File: config.mk
export PLATFORM = asap7
export DESIGN_NAME = imem_boot_loader
export DESIGN_NICKNAME = d
export VERILOG_FILES = /design/src/rtl/imem_boot_loader.sv
export SDC_FILE = /design/constraint.sdc
export NUM_CORES = 1
export LEC_CHECK = 0
export CAP_MARGIN = 20
export CORE_ASPECT_RATIO = 1.25
export CORE_MARGIN = 1.2
export CORE_UTILIZATION = 40
export CORNER = TC
export CTS_BUF_LIST = BUFx4_ASAP7_75t_R BUFx8_ASAP7_75t_R
export DETAILED_ROUTE_END_ITERATION = 10
export DONT_BUFFER_PORTS = 1
export PLACE_DENSITY_LB_ADDON = 0.15
export SYNTH_ARGS = -nofsm -noshare
export SYNTH_HDL_FRONTEND = slang
export SYNTH_SLANG_ARGS = --single-unit
File: constraint.sdc
# times in ps, capacitances in fF
create_clock -name clk -period 1240 [get_ports clk]
set_input_delay 62 -clock clk [delete_from_list [all_inputs] [get_ports clk]]
set_output_delay 62 -clock clk [all_outputs]
set_load 0.5 [all_outputs]
File: src/rtl/imem_boot_loader.sv
// Byte-serial program loader for the instruction memory. It receives a framed image
// (a 4-byte word count, then 4*N payload bytes, then one XOR checksum byte), writes the
// big-endian words to consecutive word addresses, and holds the core in reset until the
// image has been verified.
module imem_boot_loader #(
  parameter logic [31:0] BASE_ADDR = 32'd0,
  parameter int unsigned MAX_WORDS = 262144,
  parameter int unsigned CNT_W     = 32
) (
  input  logic             clk,
  input  logic             rst,
  input  logic             start,
  input  logic [7:0]       rx_data,
  input  logic             rx_valid,
  output logic             rx_ready,
  output logic             mem_we,
  output logic [31:0]      mem_addr,
  output logic [31:0]      mem_wdata,
  output logic             core_rst,
  output logic             busy,
  output logic             done,
  output logic             err,
  output logic [CNT_W-1:0] words_loaded
);

  typedef enum logic [2:0] {
    StIdle,
    StHdr,
    StData,
    StWrite,
    StCsum,
    StDone,
    StError
  } state_t;

  state_t           r_state;
  logic [1:0]       r_byte_cnt;
  logic [31:0]      r_n;
  logic [31:0]      r_word;
  logic [7:0]       r_xor;
  logic             r_rx_ready;
  logic             r_mem_we;
  logic [31:0]      r_mem_addr;
  logic [31:0]      r_mem_wdata;
  logic             r_core_rst;
  logic             r_busy;
  logic             r_done;
  logic             r_err;
  logic [CNT_W-1:0] r_words_loaded;

  logic             w_xfer;
  logic [7:0]       w_xor_next;
  logic [31:0]      w_hdr_next;
  logic [31:0]      w_word_next;
  logic [CNT_W-1:0] w_wl_inc;
  logic [31:0]      w_addr;
  logic             w_last_byte;

  assign w_xfer      = rx_valid & r_rx_ready;
  assign w_xor_next  = r_xor ^ rx_data;
  assign w_hdr_next  = {r_n[23:0], rx_data};
  assign w_word_next = {r_word[23:0], rx_data};
  assign w_wl_inc    = r_words_loaded + CNT_W'(1);
  // Byte address of the word about to be written; wraps modulo 2^32.
  assign w_addr      = BASE_ADDR + (32'(r_words_loaded) << 2);
  assign w_last_byte = (r_byte_cnt == 2'd3);

  // Loader FSM; every status output is a flop updated alongside the state.
  always_ff @(posedge clk or posedge rst) begin
    if (rst) begin
      r_state        <= StIdle;
      r_byte_cnt     <= 2'd0;
      r_n            <= 32'd0;
      r_word         <= 32'd0;
      r_xor          <= 8'd0;
      r_rx_ready     <= 1'b0;
      r_mem_we       <= 1'b0;
      r_mem_addr     <= BASE_ADDR;
      r_mem_wdata    <= 32'd0;
      r_core_rst     <= 1'b1;
      r_busy         <= 1'b0;
      r_done         <= 1'b0;
      r_err          <= 1'b0;
      r_words_loaded <= '0;
    end else begin
      case (r_state)
        StIdle, StError: begin
          if (start) begin
            r_state        <= StHdr;
            r_byte_cnt     <= 2'd0;
            r_xor          <= 8'd0;
            r_words_loaded <= '0;
            r_err          <= 1'b0;
            r_rx_ready     <= 1'b1;
            r_busy         <= 1'b1;
          end
        end
        StHdr: begin
          if (w_xfer) begin
            r_n        <= w_hdr_next;
            r_xor      <= w_xor_next;
            r_byte_cnt <= r_byte_cnt + 2'd1;
            if (w_last_byte) begin
              if (w_hdr_next == 32'd0) begin
                r_state <= StCsum;
              end else if (w_hdr_next > 32'(MAX_WORDS)) begin
                r_state    <= StError;
                r_rx_ready <= 1'b0;
                r_busy     <= 1'b0;
                r_err      <= 1'b1;
              end else begin
                r_state <= StData;
              end
            end
          end
        end
        StData: begin
          if (w_xfer) begin
            r_word     <= w_word_next;
            r_xor      <= w_xor_next;
            r_byte_cnt <= r_byte_cnt + 2'd1;
            if (w_last_byte) begin
              r_state     <= StWrite;
              r_rx_ready  <= 1'b0;
              r_mem_we    <= 1'b1;
              r_mem_addr  <= w_addr;
              r_mem_wdata <= w_word_next;
            end
          end
        end
        StWrite: begin
          r_mem_we       <= 1'b0;
          r_rx_ready     <= 1'b1;
          r_words_loaded <= w_wl_inc;
          r_state        <= (32'(w_wl_inc) == r_n) ? StCsum : StData;
        end
        StCsum: begin
          if (w_xfer) begin
            r_rx_ready <= 1'b0;
            r_busy     <= 1'b0;
            if (rx_data == r_xor) begin
              r_state    <= StDone;
              r_done     <= 1'b1;
              r_core_rst <= 1'b0;
            end else begin
              r_state <= StError;
              r_err   <= 1'b1;
            end
          end
        end
        StDone: begin
          // Terminal until reset.
        end
        default: begin
          r_state <= StIdle;
        end
      endcase
    end
  end

  assign rx_ready     = r_rx_ready;
  assign mem_we       = r_mem_we;
  assign mem_addr     = r_mem_addr;
  assign mem_wdata    = r_mem_wdata;
  assign core_rst     = r_core_rst;
  assign busy         = r_busy;
  assign done         = r_done;
  assign err          = r_err;
  assign words_loaded = r_words_loaded;

endmodule

File: asap7_excerpts/config.mk
# Excerpt of asap7/config.mk
# The design's config.mk overrides what is set with ?=.
export DONT_USE_CELLS          = *x1p*_ASAP7* *xp*_ASAP7*
export DONT_USE_CELLS          += SDF* ICG*
export IO_PLACER_H             ?= M4
export IO_PLACER_V             ?= M5
export MIN_ROUTING_LAYER       ?= M2
export MIN_CLK_ROUTING_LAYER   ?= M4
export MAX_ROUTING_LAYER       ?= M7
File: asap7_excerpts/tech.lef
# Excerpt of asap7/lef/asap7_tech_1x_201209.lef
LAYER M2
  TYPE ROUTING ;
  DIRECTION HORIZONTAL ;
  WIDTH 0.018 ;
  PITCH 0.045 0.036 ;
END M2
LAYER M3
  TYPE ROUTING ;
  DIRECTION VERTICAL ;
  PITCH 0.036 ;
  WIDTH 0.018 ;
END M3
LAYER M4
  TYPE ROUTING ;
  DIRECTION HORIZONTAL ;
  PITCH 0.048 ;
  WIDTH 0.024 ;
END M4
LAYER M5
  TYPE ROUTING ;
  DIRECTION VERTICAL ;
  PITCH 0.048 ;
  WIDTH 0.024 ;
END M5
LAYER M6
  TYPE ROUTING ;
  DIRECTION HORIZONTAL ;
  PITCH 0.064 ;
  WIDTH 0.032 ;
END M6
LAYER M7
  TYPE ROUTING ;
  DIRECTION VERTICAL ;
  PITCH 0.064 ;
  WIDTH 0.032 ;
  TYPE ROUTING ;
  DIRECTION VERTICAL ;
END M7
# Excerpt of asap7/lef/asap7sc7p5t_28_R_1x_220121a.lef
SITE asap7sc7p5t
  CLASS CORE ;
  SIZE 0.054 BY 0.270 ;
END asap7sc7p5t
File: asap7_excerpts/setRC.tcl
# Excerpt of asap7/setRC.tcl
# Resistance in kohm and capacitance in fF, per um of wire. Final timing uses extracted values instead.
set_layer_rc -layer M2 -resistance 4.62311E-02 -capacitance 1.84542E-01
set_layer_rc -layer M3 -resistance 3.63251E-02 -capacitance 1.53955E-01
set_layer_rc -layer M4 -resistance 2.03083E-02 -capacitance 1.89434E-01
set_layer_rc -layer M5 -resistance 1.93005E-02 -capacitance 1.71593E-01
set_layer_rc -layer M6 -resistance 1.18619E-02 -capacitance 1.76146E-01
set_layer_rc -layer M7 -resistance 1.25311E-02 -capacitance 1.47030E-01
set_wire_rc -signal -resistance 3.23151E-02 -capacitance 1.73323E-01
set_wire_rc -clock -resistance 5.13971E-02 -capacitance 1.44549E-01
File: asap7_excerpts/cells.lib
/* Parts of the Liberty data used for synthesis and timing (excerpt, values as in the source). It
   holds, for a selection of cell families, the type with the most instances after synthesis (run
   1). Some cells of the worst setup path after synthesis (run 1) are included. Some of that path's
   arcs have their delay table, with only the index points near the path's slews and loads. Where
   several tables fit an arc's edges, the slowest sets its delay; tables that set no delay on this
   path are left out. All files have the units and conditions of the first. Other cells, attributes
   and tables are omitted. */
/* asap7/lib/NLDM/asap7sc7p5t_INVBUF_RVT_TT_nldm_220122.lib.gz */
library (asap7sc7p5t_INVBUF_RVT_TT_nldm_211120) {
  delay_model : table_lookup;
  capacitive_load_unit (1,ff);
  leakage_power_unit : "1pW";
  time_unit : "1ps";
  voltage_unit : "1V";
  nom_temperature : 25;
  nom_voltage : 0.7;
  operating_conditions (PVT_0P7V_25C) {
    process : 1;
    temperature : 25;
    voltage : 0.7;
  }
  lu_table_template (delay_template_7x7_x1) {
    variable_1 : input_net_transition;
    variable_2 : total_output_net_capacitance;
  }
  cell (BUFx6f_ASAP7_75t_R) {
    area : 0.1458;
    pin (Y) {
      direction : output;
      function : "A";
      timing () {
        related_pin : "A";
        timing_sense : positive_unate;
        timing_type : combinational;
        cell_fall (delay_template_7x7_x1) {
          index_1 ("20, 40");
          index_2 ("2.88, 5.76, 11.52");
          values ( \
            "21.2604, 23.4789, 27.2467", \
            "27.2737, 29.6023, 33.501" \
          );
        }
      }
    }
    pin (A) {
      direction : input;
      capacitance : 1.20287;
      rise_capacitance : 1.20169;
      fall_capacitance : 1.20287;
    }
  }
  cell (INVx1_ASAP7_75t_R) {
    area : 0.04374;
    leakage_power () {
      value : 51.1588;
    }
    pin (Y) {
      direction : output;
      function : "!A";
    }
    pin (A) {
      direction : input;
      capacitance : 0.619928;
      rise_capacitance : 0.619928;
      fall_capacitance : 0.619647;
    }
  }
}
/* asap7/lib/NLDM/asap7sc7p5t_OA_RVT_TT_nldm_211120.lib.gz */
library (asap7sc7p5t_OA_RVT_TT_nldm_211120) {
  cell (OA21x2_ASAP7_75t_R) {
    area : 0.10206;
    leakage_power () {
      value : 177.822;
    }
    pin (Y) {
      direction : output;
      function : "(A1 * B) + (A2 * B)";
    }
    pin (A1) {
      direction : input;
      capacitance : 0.554684;
      rise_capacitance : 0.547145;
      fall_capacitance : 0.554684;
    }
    pin (A2) {
      direction : input;
      capacitance : 0.584891;
      rise_capacitance : 0.583924;
      fall_capacitance : 0.584891;
    }
    pin (B) {
      direction : input;
      capacitance : 0.572654;
      rise_capacitance : 0.572654;
      fall_capacitance : 0.565111;
    }
  }
}
/* asap7/lib/NLDM/asap7sc7p5t_SEQ_RVT_TT_nldm_220123.lib */
library (asap7sc7p5t_SEQ_RVT_TT_nldm_220123) {
  lu_table_template (delay_template_7x7) {
    variable_1 : input_net_transition;
    variable_2 : total_output_net_capacitance;
  }
  cell (DFFASRHQNx1_ASAP7_75t_R) {
    area : 0.37908;
    leakage_power () {
      value : 288.555;
    }
    pin (QN) {
      direction : output;
      function : "IQN";
      timing () {
        related_pin : "CLK";
        timing_sense : non_unate;
        timing_type : rising_edge;
        cell_fall (delay_template_7x7) {
          index_1 ("5, 10");
          index_2 ("1.44, 2.88, 5.76, 11.52");
          values ( \
            "58.133, 67.2161, 80.6453, 102.26", \
            "59.8579, 68.9454, 82.3745, 103.994" \
          );
        }
      }
    }
    pin (CLK) {
      direction : input;
      capacitance : 0.462899;
      rise_capacitance : 0.462899;
      fall_capacitance : 0.461096;
    }
    pin (D) {
      direction : input;
      capacitance : 0.561679;
      rise_capacitance : 0.561679;
      fall_capacitance : 0.558755;
    }
    pin (RESETN) {
      direction : input;
      capacitance : 0.73979;
      rise_capacitance : 0.73979;
      fall_capacitance : 0.737324;
    }
    pin (SETN) {
      direction : input;
      capacitance : 1.07945;
      rise_capacitance : 1.07724;
      fall_capacitance : 1.07945;
    }
    ff (IQN,IQNN) {
      clear : "!SETN";
      clocked_on : "CLK";
      next_state : "!D";
      preset : "!RESETN";
    }
  }
}
/* asap7/lib/NLDM/asap7sc7p5t_SIMPLE_RVT_TT_nldm_211120.lib.gz */
library (asap7sc7p5t_SIMPLE_RVT_TT_nldm_211120) {
  lu_table_template (delay_template_7x7_x1) {
    variable_1 : input_net_transition;
    variable_2 : total_output_net_capacitance;
  }
  cell (AND5x1_ASAP7_75t_R) {
    area : 0.11664;
    pin (Y) {
      direction : output;
      function : "(A * B * C * D * E)";
      timing () {
        related_pin : "D";
        timing_sense : positive_unate;
        timing_type : combinational;
        cell_rise (delay_template_7x7_x1) {
          index_1 ("5, 10");
          index_2 ("5.76, 11.52");
          values ( \
            "60.1439, 83.6733", \
            "61.2407, 84.7712" \
          );
        }
      }
    }
    pin (A) {
      direction : input;
      capacitance : 0.515454;
      rise_capacitance : 0.513543;
      fall_capacitance : 0.515454;
    }
    pin (B) {
      direction : input;
      capacitance : 0.467662;
      rise_capacitance : 0.467662;
      fall_capacitance : 0.45698;
    }
    pin (C) {
      direction : input;
      capacitance : 0.466734;
      rise_capacitance : 0.466734;
      fall_capacitance : 0.454886;
    }
    pin (D) {
      direction : input;
      capacitance : 0.468173;
      rise_capacitance : 0.468173;
      fall_capacitance : 0.455267;
    }
    pin (E) {
      direction : input;
      capacitance : 0.505024;
      rise_capacitance : 0.505024;
      fall_capacitance : 0.491115;
    }
  }
  cell (OR3x1_ASAP7_75t_R) {
    area : 0.08748;
    leakage_power () {
      value : 98.7865;
    }
    pin (Y) {
      direction : output;
      function : "(A) + (B) + (C)";
    }
    pin (A) {
      direction : input;
      capacitance : 0.591509;
      rise_capacitance : 0.591509;
      fall_capacitance : 0.589412;
    }
    pin (B) {
      direction : input;
      capacitance : 0.553062;
      rise_capacitance : 0.541743;
      fall_capacitance : 0.553062;
    }
    pin (C) {
      direction : input;
      capacitance : 0.553348;
      rise_capacitance : 0.540973;
      fall_capacitance : 0.553348;
    }
  }
  cell (OR4x2_ASAP7_75t_R) {
    area : 0.11664;
    pin (Y) {
      direction : output;
      function : "(A) + (B) + (C) + (D)";
      timing () {
        related_pin : "A";
        timing_sense : positive_unate;
        timing_type : combinational;
        cell_fall (delay_template_7x7_x1) {
          index_1 ("5, 10, 20");
          index_2 ("1.44, 2.88, 5.76");
          values ( \
            "40.6412, 45.3534, 52.7577", \
            "41.4652, 46.1792, 53.568", \
            "43.6677, 48.3726, 55.7825" \
          );
        }
      }
    }
    pin (A) {
      direction : input;
      capacitance : 0.594252;
      rise_capacitance : 0.594252;
      fall_capacitance : 0.593237;
    }
    pin (B) {
      direction : input;
      capacitance : 0.551577;
      rise_capacitance : 0.539858;
      fall_capacitance : 0.551577;
    }
    pin (C) {
      direction : input;
      capacitance : 0.548324;
      rise_capacitance : 0.536945;
      fall_capacitance : 0.548324;
    }
    pin (D) {
      direction : input;
      capacitance : 0.565738;
      rise_capacitance : 0.553435;
      fall_capacitance : 0.565738;
    }
  }
  cell (XNOR2x2_ASAP7_75t_R) {
    area : 0.16038;
    pin (Y) {
      direction : output;
      function : "(A * B) + (!A * !B)";
      timing () {
        related_pin : "A";
        timing_sense : negative_unate;
        timing_type : combinational;
        when : "!B";
        cell_rise (delay_template_7x7_x1) {
          index_1 ("20, 40");
          index_2 ("1.44, 2.88");
          values ( \
            "32.8098, 36.1155", \
            "36.9053, 40.2208" \
          );
        }
      }
    }
    pin (A) {
      direction : input;
      capacitance : 0.972655;
      rise_capacitance : 0.968393;
      fall_capacitance : 0.972655;
    }
    pin (B) {
      direction : input;
      capacitance : 0.940348;
      rise_capacitance : 0.940348;
      fall_capacitance : 0.83577;
    }
  }
}
[Word-level counts from Yosys, hierarchy flattened]
Cells that the tools add are included.
Cells by class
  reductions and logical operators: 20
  add/sub/neg operators: 2
  multiplexer cells: 40
  magnitude comparators: 1
  eq/ne operators: 19
  bitwise logic cells: 3
Operators by type and width (number)
  one-hot mux 32 bit (2 select lines): 1
  adder 32 x 1 -> 32 bit (second input constant): 1
  equality test 32 bit: 1
  > comparator 32 x 19 -> 1 bit (second input constant): 1
  zero test 32 bit: 1
  two-way mux 32 bit: 1
  two-way mux 3 bit: 9
  inequality test 2 bit (second input constant): 9
  one-hot mux 3 bit (6 select lines): 1
  two-way mux 1 bit: 17
  two-way mux 8 bit: 2
  one-hot mux 8 bit (2 select lines): 1
  AND reduction 7 bit: 2
  AND reduction 3 bit: 4
  equality test 3 bit (second input constant): 3
  AND reduction 9 bit: 1
  equality test 8 bit: 1
  AND reduction 8 bit: 1
  bitwise XOR 8 bit: 1
  equality test 3 x 2 -> 1 bit (second input constant): 2
  two-way mux 2 bit: 3
  one-hot mux 1 bit (3 select lines): 2
  AND reduction 2 bit: 3
  nonzero test 2 bit: 3
  other kinds (13): 14
Word-level totals
  output and inout bits: 102
  word-level logic and storage cells: 99
  bits of input ports: 12
  bits in registers: 169

[Depth between registers and ports, before layout]
Gate-level depths: netlist (run 1).
  word-level depth: 6
  mapped depth: 10
  gate-level depth less buffers: 8

[Worst setup path after synthesis (run 1)]
No wires, ideal clock.
  path kind: reg-to-reg
  start: register r_words_loaded[1], in the netlist words_loaded[1]
  end: register r_state[2]
  arrival: 407.8 ps
  path buffers: 1
  required time: 1221.5 ps
  period minus slack after synthesis: 426.2 ps
  setup time: 18.5 ps
  path slack: 813.8 ps
  cell stages (with the launch flop): 10
  path through: DFFASRHQNx1 -> OR5x1 -> BUFx6f -> OR4x2 -> XNOR2x2 -> AND5x1 -> AND4x1 -> AND5x2 -> AND4x1 -> OR3x2
Between the ends
  longest elaborated chain between the ends: 4
Ends and longest elaborated chain
  start, declared: RTL line 49  | logic [CNT_W-1:0] r_words_loaded;
  start signal, assigned: RTL line 134  | r_words_loaded <= w_wl_inc;
  adder 32 x 1 -> 32 bit: RTL line 63  | assign w_wl_inc = r_words_loaded + CNT_W'(1);
  equality test 32 bit: RTL line 135  | r_state <= (32'(w_wl_inc) == r_n) ? StCsum : StData;
  two-way mux 3 bit: RTL line 135
  one-hot mux 3 bit (6 select lines): RTL line 86  | case (r_state)
  end signal, assigned: RTL line 89  | r_state <= StHdr;
  end signal, assigned: RTL line 135
  end signal, assigned: RTL line 142  | r_state <= StDone;
  end, declared: RTL line 36  | state_t r_state;
Every way passes these cells.
A chain may end at the register's enable or synchronous reset.

[Final worst setup path (run 1)]
  start: register r_rx_ready, in the netlist rx_ready
  end: register r_mem_addr[27], in the netlist mem_addr[27]
Between the ends
  longest elaborated chain between the ends: 2
Ends and longest elaborated chain
  start, declared: RTL line 41  | logic r_rx_ready;
  start signal, assigned: RTL line 76  | r_rx_ready <= 1'b0;
  start signal, assigned: RTL line 94  | r_rx_ready <= 1'b1;
  start signal, assigned: RTL line 108  | r_rx_ready <= 1'b0;
  bitwise AND 1 bit: RTL line 59  | assign w_xfer = rx_valid & r_rx_ready;
  AND reduction 3 bit (no source line)
  end signal, assigned: RTL line 126  | r_mem_addr <= w_addr;
  end, declared: RTL line 43  | logic [31:0] r_mem_addr;
Every way passes these cells.

[Cells and area after synthesis (run 1), for the excerpt's cell types]
Cells by type
  DFFASRHQNx1: number 169, total area 64.065 um2
  INVx1: number 127, total area 5.555 um2
  OA21x2: number 119, total area 12.145 um2
  OR3x1: number 65, total area 5.686 um2
  XNOR2x2: number 38, total area 6.094 um2
  AND5x1: number 4, total area 0.467 um2
  BUFx6f: number 2, total area 0.292 um2
  OR4x2: number 1, total area 0.117 um2
  types not in the excerpt (28): number 410, total area 40.314 um2
  total: number 935, total area 134.734 um2

[Worst setup path after synthesis (run 1), arc by arc]
No wires, ideal clock.
Launch
  path kind: reg-to-reg
  launch clock arrival: 0.0 ps
Arcs
  DFFASRHQNx1: timing arc CLK -> QN, edges rise -> fall, slew at the input 0.0 ps, load capacitance 4.71 fF, arc delay 74.0 ps, arrival at the output 74.0 ps
  OR5x1: timing arc B -> Y, edges fall -> fall, slew at the input 49.8 ps, load capacitance 2.93 fF, arc delay 61.8 ps, arrival at the output 135.8 ps
  BUFx6f: timing arc A -> Y, edges fall -> fall, slew at the input 32.2 ps, load capacitance 6.21 fF, arc delay 27.5 ps, arrival at the output 163.4 ps
  OR4x2: timing arc A -> Y, edges fall -> fall, slew at the input 12.5 ps, load capacitance 4.21 fF, arc delay 50.1 ps, arrival at the output 213.5 ps
  XNOR2x2: timing arc A -> Y, edges fall -> rise, slew at the input 27.2 ps, load capacitance 0.47 fF, arc delay 32.1 ps, arrival at the output 245.5 ps
  AND5x1: timing arc D -> Y, edges rise -> rise, slew at the input 8.6 ps, load capacitance 0.57 fF, arc delay 39.7 ps, arrival at the output 285.3 ps
  AND4x1: timing arc D -> Y, edges rise -> rise, slew at the input 15.4 ps, load capacitance 0.93 fF, arc delay 32.6 ps, arrival at the output 317.8 ps
  AND5x2: timing arc E -> Y, edges rise -> rise, slew at the input 16.5 ps, load capacitance 1.65 fF, arc delay 42.7 ps, arrival at the output 360.5 ps
  AND4x1: timing arc B -> Y, edges rise -> rise, slew at the input 17.7 ps, load capacitance 0.57 fF, arc delay 29.9 ps, arrival at the output 390.4 ps
  OR3x2: timing arc C -> Y, edges rise -> rise, slew at the input 13.6 ps, load capacitance 0.56 fF, arc delay 17.4 ps, arrival at the output 407.8 ps
End of the path
  arrival: 407.8 ps
  required time: 1221.5 ps
  path slack: 813.8 ps

==> qor.txt, run 1 <==
Worst setup path class: reg2reg
Cell internal pwr: 0.000433 W
Startpoint types: register
FMAX: 1930 MHz
Number of global-route vias before repair: 7678
Reg2Reg Depth: 6
# resized after CTS: 0
Fillers: 1700
Starting Density: 0.407
Crit-path max FO: 66
Total CTS buffers: 17
Cell family with most CP delay: simple AND/OR/NAND/NOR gates
Number of remaining DRC errors: 0
Max VDD drop: 0.00183 V
Critical path, cell by cell: INVx1 > AND2x2 > AND3x1 > AND2x2 > BUFx3 > OA21x2
Nets: 1093
First-pass GRT wire length: 4460 um
Clk pwr share: 0.167
Routability Congestion: 0.549
Avg Inst Size Synth: 0.144 um2
Clk sinks: 169
Reg-to-Reg End: mem_addr[27]
Post-synth cell types: 36
TNS Setup: 0 ps
Relative slew margins: 0.0296
Arrival time at the worst endpoint: 581 ps
GRT Overall Usage: 0.0820
Clk_skew: 5.86 ps
CP startpoint: rx_ready
DRT Pass-1 Iters: 4
Final worst-path setup slack: 721 ps
Cell Area, Synth: 135 um2
CTS tree: built
Seq/Total Area, Yosys: 0.475
Share of layout cells above drive strength 1: 0.251
Leak: 99.7 nW
Overall routed net length: 2930 um
Switching Share: 0.362
Pins Over Slew Limit: 0
Worst hold-check path type: in2reg
RSZ-0062 raised after global routing: false
Sequential Power Share: 0.430
Sw Pwr: 0.000246 W
Max stage delay on crit path: 85 ps
Post-route antenna net violation count: 0
Power Density: 4600 nW/um2
Iter 0 DRT Violations: 222
Synthesis Warnings: 1
Area occupied by multi-input gates: 60.5 um2
Pin count of the biggest net entering global routing: 108
GRT overflow: 0
RR Startpoint: rx_ready
Top-Level Pins: 114
HPWL after DPL: 2050 um
Commonest cells after routing, fill and taps aside: DFFASRHQNx1 (169), TIEHIx1 (169), INVx1 (126)
Status: finished clean
Root Buffer: BUFx4
Slew @ Worst Pin: 311 ps
CTS Buffer Depth: 2
CP Depth: 6
Cell mode on critical path: AND2x2
Slowest stage cell, crit path: BUFx3
Die Footprint: 431 um2
Combinational Power Share: 0.403
Row Count: 75
Hold Fails Final Rpt: 0
Post-place setup slack: 733 ps
DR vias/cell: 7.16
Die Y: 22.9 um
Vias: 8898
Worst-Skew Late Latency: 82 ps
Clock transition at path regs: 18 ps
Crit path required time: 1301 ps
Fin crit period: 519 ps
Synth-to-layout area growth: 9.53%
Max Cap Violations: 0
#FFs+latches synth: 169
Post-DR wirelength/cell: 2.36 um
CP bufs+invs: 2
Setup Viol. Count Final: 0
Core ar.: 331 um2
Cells after Synth: 935
CP Capture Type: register
Antenna fix cells: 0
Reg area: 64.1 um2
Die Wd: 18.8 um
CTS H-Tree Depth: 4
Worst setup path end: mem_addr[27]
Tcrit/Tclk final: 0.419
I/O Buffers: 0
Setup slack, reg-to-reg: 721 ps
==> kinds of logic after synthesis <==
| family | share of synthesized area |
|---|---|
| DFF | 0.475 |
| AOI/OAI and AO/OA | 0.214 |
| other | 0.000649 |
| and+or+nand+nor | 0.174 |
| xor gates and xnor gates | 0.0622 |
| buffers and inverters | 0.0746 |
==> state kept, by name (all words and copies together), names as in the netlist <==
signal,cells
busy,1
core_rst,1
done,1
err,1
mem_addr,30
mem_wdata,32
mem_we,1
r_byte_cnt,2
r_n,32
r_state,3
r_word,24
r_xor,8
rx_ready,1
words_loaded,32
==> layer usage <==
layer | GRT usage | routed length, um | up-vias
M7 | 0.00350 | 14 | -
M6 | 0 | 0 | 2
M5 | 0.0249 | 94 | 2
M4 | 0.0229 | 285 | 82
M3 | 0.158 | 1400 | 513
M2 | 0.194 | 1140 | 5081
M1 | - | - | 3218
==> stage by stage <==
stage	hold WS [ps]	utilization	cells	total power, W	cell area [um2]
after floorplan	53.5	-	1104	0.000540	142
after global placement	56.4	0.430	1201	0.000569	143
after detailed placement	56.9	0.430	1201	0.000571	143
after CTS	1.79	0.445	1240	0.000684	147
after global routing	0.536	0.445	1242	0.000707	148
final	7.89	0.445	1242	0.000679	148
==> how the worst min path moves through the flow <==
stage / from / end / slack [ps] / cells past startpoint
global placement: core_rst / core_rst / 56 / 1
finish: rx_data[0] / mem_wdata[0] / 8 / 2
CTS: rx_data[6] / mem_wdata[6] / 2 / 2
global route: rx_data[4] / mem_wdata[4] / 0.5 / 2
floorplan: core_rst / core_rst / 54 / 1
detailed placement: core_rst / core_rst / 57 / 1
==> power by group through the flow <==
stage                     clock network, W  logic [W]  registers (W)
final                             0.000113   0.000273       0.000292
after global routing              0.000120   0.000290       0.000296
after CTS                         0.000115   0.000276       0.000292
after detailed placement                 0   0.000274       0.000296
after global placement                   0   0.000273       0.000296
after floorplan                          0   0.000257       0.000284
==> final cells by class <==
class,count,area share
repair buffers,17,0.00939
inverters,127,0.0379
clock inverters,8,0.00395
flip-flops and latches,169,0.434
clock buffers,22,0.0241
tie cells,171,0.0507
well taps,150,0.0296
multi-input cells,578,0.410
==> timing repair <==
action                                 CTS  global route
endpoints found under the hold margin   85             6
setup buffers                            0             0
hold buffers                             9             2
==> Yosys cell counts <==
master	n	area, um2
DFFASRHQNx1	169	64.1
BUFx6f	2	0.292
AO21x1	53	4.64
NOR2x1	11	0.962
NOR3x1	1	0.160
OA211x2	4	0.467
OAI22x1	6	0.875
XNOR2x1	3	0.525
AO211x2	1	0.233
AND3x1	35	3.06
AND4x1	15	1.53
OR2x2	16	1.40
AO31x2	1	0.233
NAND2x1	57	4.99
BUFx2	54	3.94
OR3x2	1	0.102
OA21x2	119	12.1
AND5x1	4	0.467
OR5x1	3	0.350
INVx1	127	5.55
OR4x1	13	1.33
AND5x2	1	0.292
XOR2x2	11	1.76
TIELOx1	1	0.0437
AO32x1	4	0.467
OR4x2	1	0.117
TIEHIx1	1	0.0437
XNOR2x2	38	6.09
OAI21x1	38	4.43
AOI21x1	41	4.78
AOI211x1	2	0.350
BUFx3	3	0.262
NOR2x2	1	0.146
OR3x1	65	5.69
AND2x2	32	2.80
AOI22x1	1	0.146
Power figures use the tool's default switching activity.
==> inputs of run 2 (changes only) <==
- clock period: 1240 -> 510 ps (I/O delays scaled with it)
==> qor.txt, run 2 (synthesis gave the netlist of run 1 again) <==
CTS H-Tree Depth: 4 (unchanged)
Power Density: 11200 nW/um2 (was 4600 nW/um2)
Row Count: 75 (unchanged)
DR vias/cell: 7.15 (was 7.16)
Number of remaining DRC errors: 0 (unchanged)
DRT Pass-1 Iters: 3 (was 4)
Post-place setup slack: 42.8 ps (was 733 ps)
Post-DR wirelength/cell: 2.38 um (was 2.36 um)
CTS tree: built (unchanged)
Hold Fails Final Rpt: 4 (was 0)
Die Footprint: 431 um2 (unchanged)
HPWL after DPL: 2100 um (was 2050 um)
CTS Buffer Depth: 2 (unchanged)
Overall routed net length: 3070 um (was 2930 um)
Clk_skew: 6.37 ps (was 5.86 ps)
TNS Setup: 0 ps (unchanged)
Failing checks: hold timing
Starting Density: 0.407 (unchanged)
M3 wire len: 1530 um (was 1400 um)
Final worst-path setup slack: 32.3 ps (was 721 ps)
GRT overflow: 0 (unchanged)
Leak: 105 nW (was 99.7 nW)
Pin count of the biggest net entering global routing: 75 (was 108)
Pins Over Slew Limit: 0 (unchanged)
Share of layout cells above drive strength 1: 0.282 (was 0.251)
Clk sinks: 169 (unchanged)
Slew @ Worst Pin: 255 ps (was 311 ps)
Top-Level Pins: 114 (unchanged)
Arrival time at the worst endpoint: 541 ps (was 581 ps)
Worst hold-check path type: in2async (was in2reg)
Worst-Skew Late Latency: 83 ps (was 82 ps)
Fin crit period: 478 ps (was 519 ps)
Nets: 1139 (was 1093)
GRT Overall Usage: 0.0858 (was 0.0820)
M4 WL post-DR: 269 um (was 285 um)
Die Y: 22.9 um (unchanged)
Vias: 9225 (was 8898)
Total CTS buffers: 17 (unchanged)
Synth-to-layout area growth: 12.6% (was 9.53%)
Setup Viol. Count Final: 0 (unchanged)
Startpoint types: register (unchanged)
Max VDD drop: 0.00385 V (was 0.00183 V)
Crit-path max FO: 13 (was 66)
Die Wd: 18.8 um (unchanged)
Reg2Reg Depth: 8 (was 6)
First-pass GRT wire length: 4680 um (was 4460 um)
Antenna fix cells: 0 (unchanged)
Crit path required time: 573 ps (was 1301 ps)
FMAX: 2090 MHz (was 1930 MHz)
Status: finished with violations (was finished clean)
Core ar.: 331 um2 (unchanged)
Clock transition at path regs: 20 ps (was 18 ps)
WL M2: 1210 um (was 1140 um)
Iter 0 DRT Violations: 219 (was 222)
RSZ-0062 raised after global routing: false (unchanged)
I/O Buffers: 0 (unchanged)
CP Capture Type: register (unchanged)
Worst setup path class: reg2reg (unchanged)
Post-route antenna net violation count: 0 (unchanged)
Max Cap Violations: 0 (unchanged)
Commonest cells after routing, fill and taps aside: DFFASRHQNx1 (169), TIEHIx1 (169), INVx1 (126) (unchanged)
Number of global-route vias before repair: 7937 (was 7678)
Relative slew margins: 0.202 (was 0.0296)
Tcrit/Tclk final: 0.937 (was 0.419)
Root Buffer: BUFx4 (unchanged)
Routability Congestion: 0.553 (was 0.549)
WHS: -3.07 ps (was 7.89 ps)
-- run 2: path summary, 6_finish.rpt --
path / from / endpoint / slack [ps]
max: words_loaded[4] / r_state[2] / 32
min: rst / mem_addr[6] / -3
max reg2reg: words_loaded[4] / r_state[2] / 32
min reg2reg: busy / busy / 58
max in group asynchronous: rst / core_rst / 343
min in group clk: rx_data[6] / r_xor[6] / 6
-- run 2: layout make-up --
type / instances / area [um2]
tie: 171 / 7.48
clock inverter: 12 / 1.31
tap: 150 / 4.37
clock buffer: 20 / 3.35
inverter: 127 / 5.60
sequential: 169 / 64.1
timing repair buffer: 63 / 4.99
multi-input combinational: 578 / 60.5
fill: 1764 / 180
-- run 2: worst max-delay path: stages (launching register included) --
cell,delay [ps]
DFFASRHQNx1,79
OR5x1,90
OR4x1,78
OR3x1,49
XNOR2x2,32
AND4x1,31
AND5x2,44
AND4x1,31
OR3x2,18
-- run 2: metrics by stage --
stage | utilization | hold slack [ps] | power [W] | std cells | cell area (um2)
final | 0.458 | -3.07 | 0.00169 | 1290 | 152
after global placement | 0.433 | 26.2 | 0.00140 | 1210 | 144
after CTS | 0.457 | 0.0329 | 0.00171 | 1288 | 152
after global routing | 0.458 | 0.0246 | 0.00176 | 1290 | 152
after detailed placement | 0.433 | 27.2 | 0.00140 | 1210 | 144
after floorplan | - | 33.9 | 0.00131 | 1104 | 142
-- run 2: layer usage --
metal,up-vias,share of wire,GRT usage
M1,3314,-,-
M2,5317,0.39,0.201
M3,508,0.50,0.174
M4,84,0.088,0.0256
M5,2,0.023,0.0185
M6,0,0,0
M7,-,0,0
-- run 2: timing repair --
item,CTS,global route
setup buffers,0,0
hold buffers,46,2
resized for setup,0,0
endpoints found under the hold margin,91,3
-- run 2: where the power goes --
part | switching, W | internal [W] | leakage, nW
combinational | 0.000348 | 0.000348 | 69.2
sequential | 0.000123 | 0.000583 | 29.6
clock | 0.000153 | 0.000138 | 5.85
==> inputs of run 3 (changes only) <==
==> constraint.sdc (replaced) <==
# times in ps, capacitances in fF
create_clock -name clk -period 510 [get_ports clk]
set_input_delay 76.5 -clock clk [delete_from_list [all_inputs] [get_ports clk]]
set_output_delay 76.5 -clock clk [all_outputs]
set_load 0.5 [all_outputs]
==> qor.txt, run 3 (synthesis gave the netlist of run 1 again) <==
Status: finished clean (was finished with violations)
Die Y: 22.9 um (unchanged)
Die Footprint: 431 um2 (unchanged)
DR vias/cell: 7.26 (was 7.15)
Reg2Reg Depth: 8 (unchanged)
RSZ-0062 raised after global routing: false (unchanged)
Root Buffer: BUFx4 (unchanged)
Clk_skew: 5.63 ps (was 6.37 ps)
Power Density: 11200 nW/um2 (about the same)
Leak: 102 nW (was 105 nW)
Reg area: 64.1 um2 (unchanged)
Max stage delay on crit path: 92 ps (was 90 ps)
Final worst-path setup slack: 30.0 ps (was 32.3 ps)
Hold EP: r_xor[5]
Setup slack, reg-to-reg: 30 ps (was 32 ps)
Clock transition at path regs: 20 ps (about the same)
Number of global-route vias before repair: 7852 (was 7937)
Worst-Skew Late Latency: 83 ps (about the same)
Cell mode on critical path: AND4x1 (unchanged)
Slowest stage cell, crit path: OR5x1 (unchanged)
Crit path required time: 573 ps (about the same)
Row Count: 75 (unchanged)
Fin crit period: 480 ps (was 478 ps)
Cell family with most CP delay: simple AND/OR/NAND/NOR gates (unchanged)
Commonest cells after routing, fill and taps aside: DFFASRHQNx1 (169), TIEHIx1 (169), INVx1 (126) (unchanged)
Pins Over Slew Limit: 0 (unchanged)
Pin count of the biggest net entering global routing: 88 (was 75)
CP Capture Type: register (unchanged)
HPWL after DPL: 2100 um (about the same)
Nets: 1099 (was 1139)
Vias: 9063 (was 9225)
Setup Viol. Count Final: 0 (unchanged)
Tcrit/Tclk final: 0.941 (was 0.937)
Antenna fix cells: 0 (unchanged)
WHS: 6.45 ps (was -3.07 ps)
TNS Setup: 0 ps (unchanged)
Die Wd: 18.8 um (unchanged)
Reg-to-Reg End: r_state[2] (unchanged)
Max VDD drop: 0.00388 V (was 0.00385 V)
First-pass GRT wire length: 4610 um (was 4680 um)
Number of remaining DRC errors: 0 (unchanged)
Worst hold-check path type: in2reg (was in2async)
Hold Fails Final Rpt: 0 (was 4)
Worst setup path class: reg2reg (unchanged)
Critical path, cell by cell: OR5x1 > OR4x1 > OR3x1 > XNOR2x2 > AND4x1 > AND5x2 > AND4x1 > OR3x2 (unchanged)
Iter 0 DRT Violations: 212 (was 219)
Post-place setup slack: 40.4 ps (was 42.8 ps)
CTS H-Tree Depth: 4 (unchanged)
GRT Overall Usage: 0.0846 (was 0.0858)
DRT Pass-1 Iters: 4 (was 3)
RR Startpoint: words_loaded[4] (unchanged)
Hold Path Depth: 2
Overall routed net length: 3040 um (was 3070 um)
Post-route antenna net violation count: 0 (unchanged)
Slew @ Worst Pin: 258 ps (was 255 ps)
Crit-path max FO: 13 (unchanged)
FMAX: 2080 MHz (was 2090 MHz)
Core ar.: 331 um2 (unchanged)
Starting Density: 0.407 (unchanged)
Routability Congestion: 0.547 (was 0.553)
GRT overflow: 0 (unchanged)
Arrival time at the worst endpoint: 543 ps (was 541 ps)
Synth-to-layout area growth: 10.2% (was 12.6%)
CP bufs+invs: 0 (unchanged)
Top-Level Pins: 114 (unchanged)
Total Power: 0.00167 W (was 0.00169 W)
Total CTS buffers: 17 (unchanged)
Max Cap Violations: 0 (unchanged)
Area occupied by multi-input gates: 60.5 um2 (unchanged)
I/O Buffers: 0 (unchanged)
Post-DR wirelength/cell: 2.44 um (was 2.38 um)
Share of layout cells above drive strength 1: 0.256 (was 0.282)
CTS Buffer Depth: 2 (unchanged)
Fillers: 1695 (was 1764)
Relative slew margins: 0.192 (was 0.202)
Clk sinks: 169 (unchanged)
Startpoint types: register (unchanged)
Worst hold start: rx_data[5]
CTS tree: built (unchanged)
==> run 3: layer usage <==
layer | GRT usage | up-vias | wire [um]
M4 | 0.0238 | 75 | 253
M6 | 0 | 0 | 0
M2 | 0.198 | 5295 | 1210
M1 | - | 3231 | -
M5 | 0.0244 | 0 | 92
M3 | 0.168 | 462 | 1490
M7 | 0 | - | 0
==> run 3: worst max path at each step <==
stage	startpoint	end	slack, ps	cells past startpoint
global placement	words_loaded[4]	r_state[2]	44	8
detailed placement	words_loaded[4]	r_state[2]	40	8
floorplan	words_loaded[1]	r_state[2]	84	9
CTS	words_loaded[4]	r_state[2]	34	8
finish	words_loaded[4]	r_state[2]	30	8
global route	words_loaded[4]	r_state[2]	24	8
==> run 3: power by group <==
| part | internal, W | switching [W] | total [W] | leakage (nW) |
|---|---|---|---|---|
| registers | 0.000583 | 0.000126 | 0.000710 | 29.6 |
| clock network | 0.000135 | 0.000146 | 0.000281 | 5.53 |
| logic | 0.000335 | 0.000339 | 0.000675 | 66.4 |
==> run 3: timing repair <==
item                      CTS  global route
resized for setup           0             0
setup buffers               0             0
hold buffers                9             0
hold endpoints to repair   24             0
==> run 3: metrics by stage <==
stage | cells | utilization | cell area, um2
finish | 1249 | 0.448 | 148
global route | 1249 | 0.448 | 148
CTS | 1249 | 0.448 | 148
detailed placement | 1209 | 0.433 | 144
global placement | 1209 | 0.433 | 144
floorplan | 1104 | - | 142
==> run 3: cell type report <==
class | instances | share of cell area
flip-flops and latches | 169 | 0.432
multi-input cells | 578 | 0.408
tie cells | 171 | 0.0504
inverters | 127 | 0.0377
well taps | 150 | 0.0295
clock buffers | 20 | 0.0226
repair buffers | 23 | 0.0146
clock inverters | 11 | 0.00599
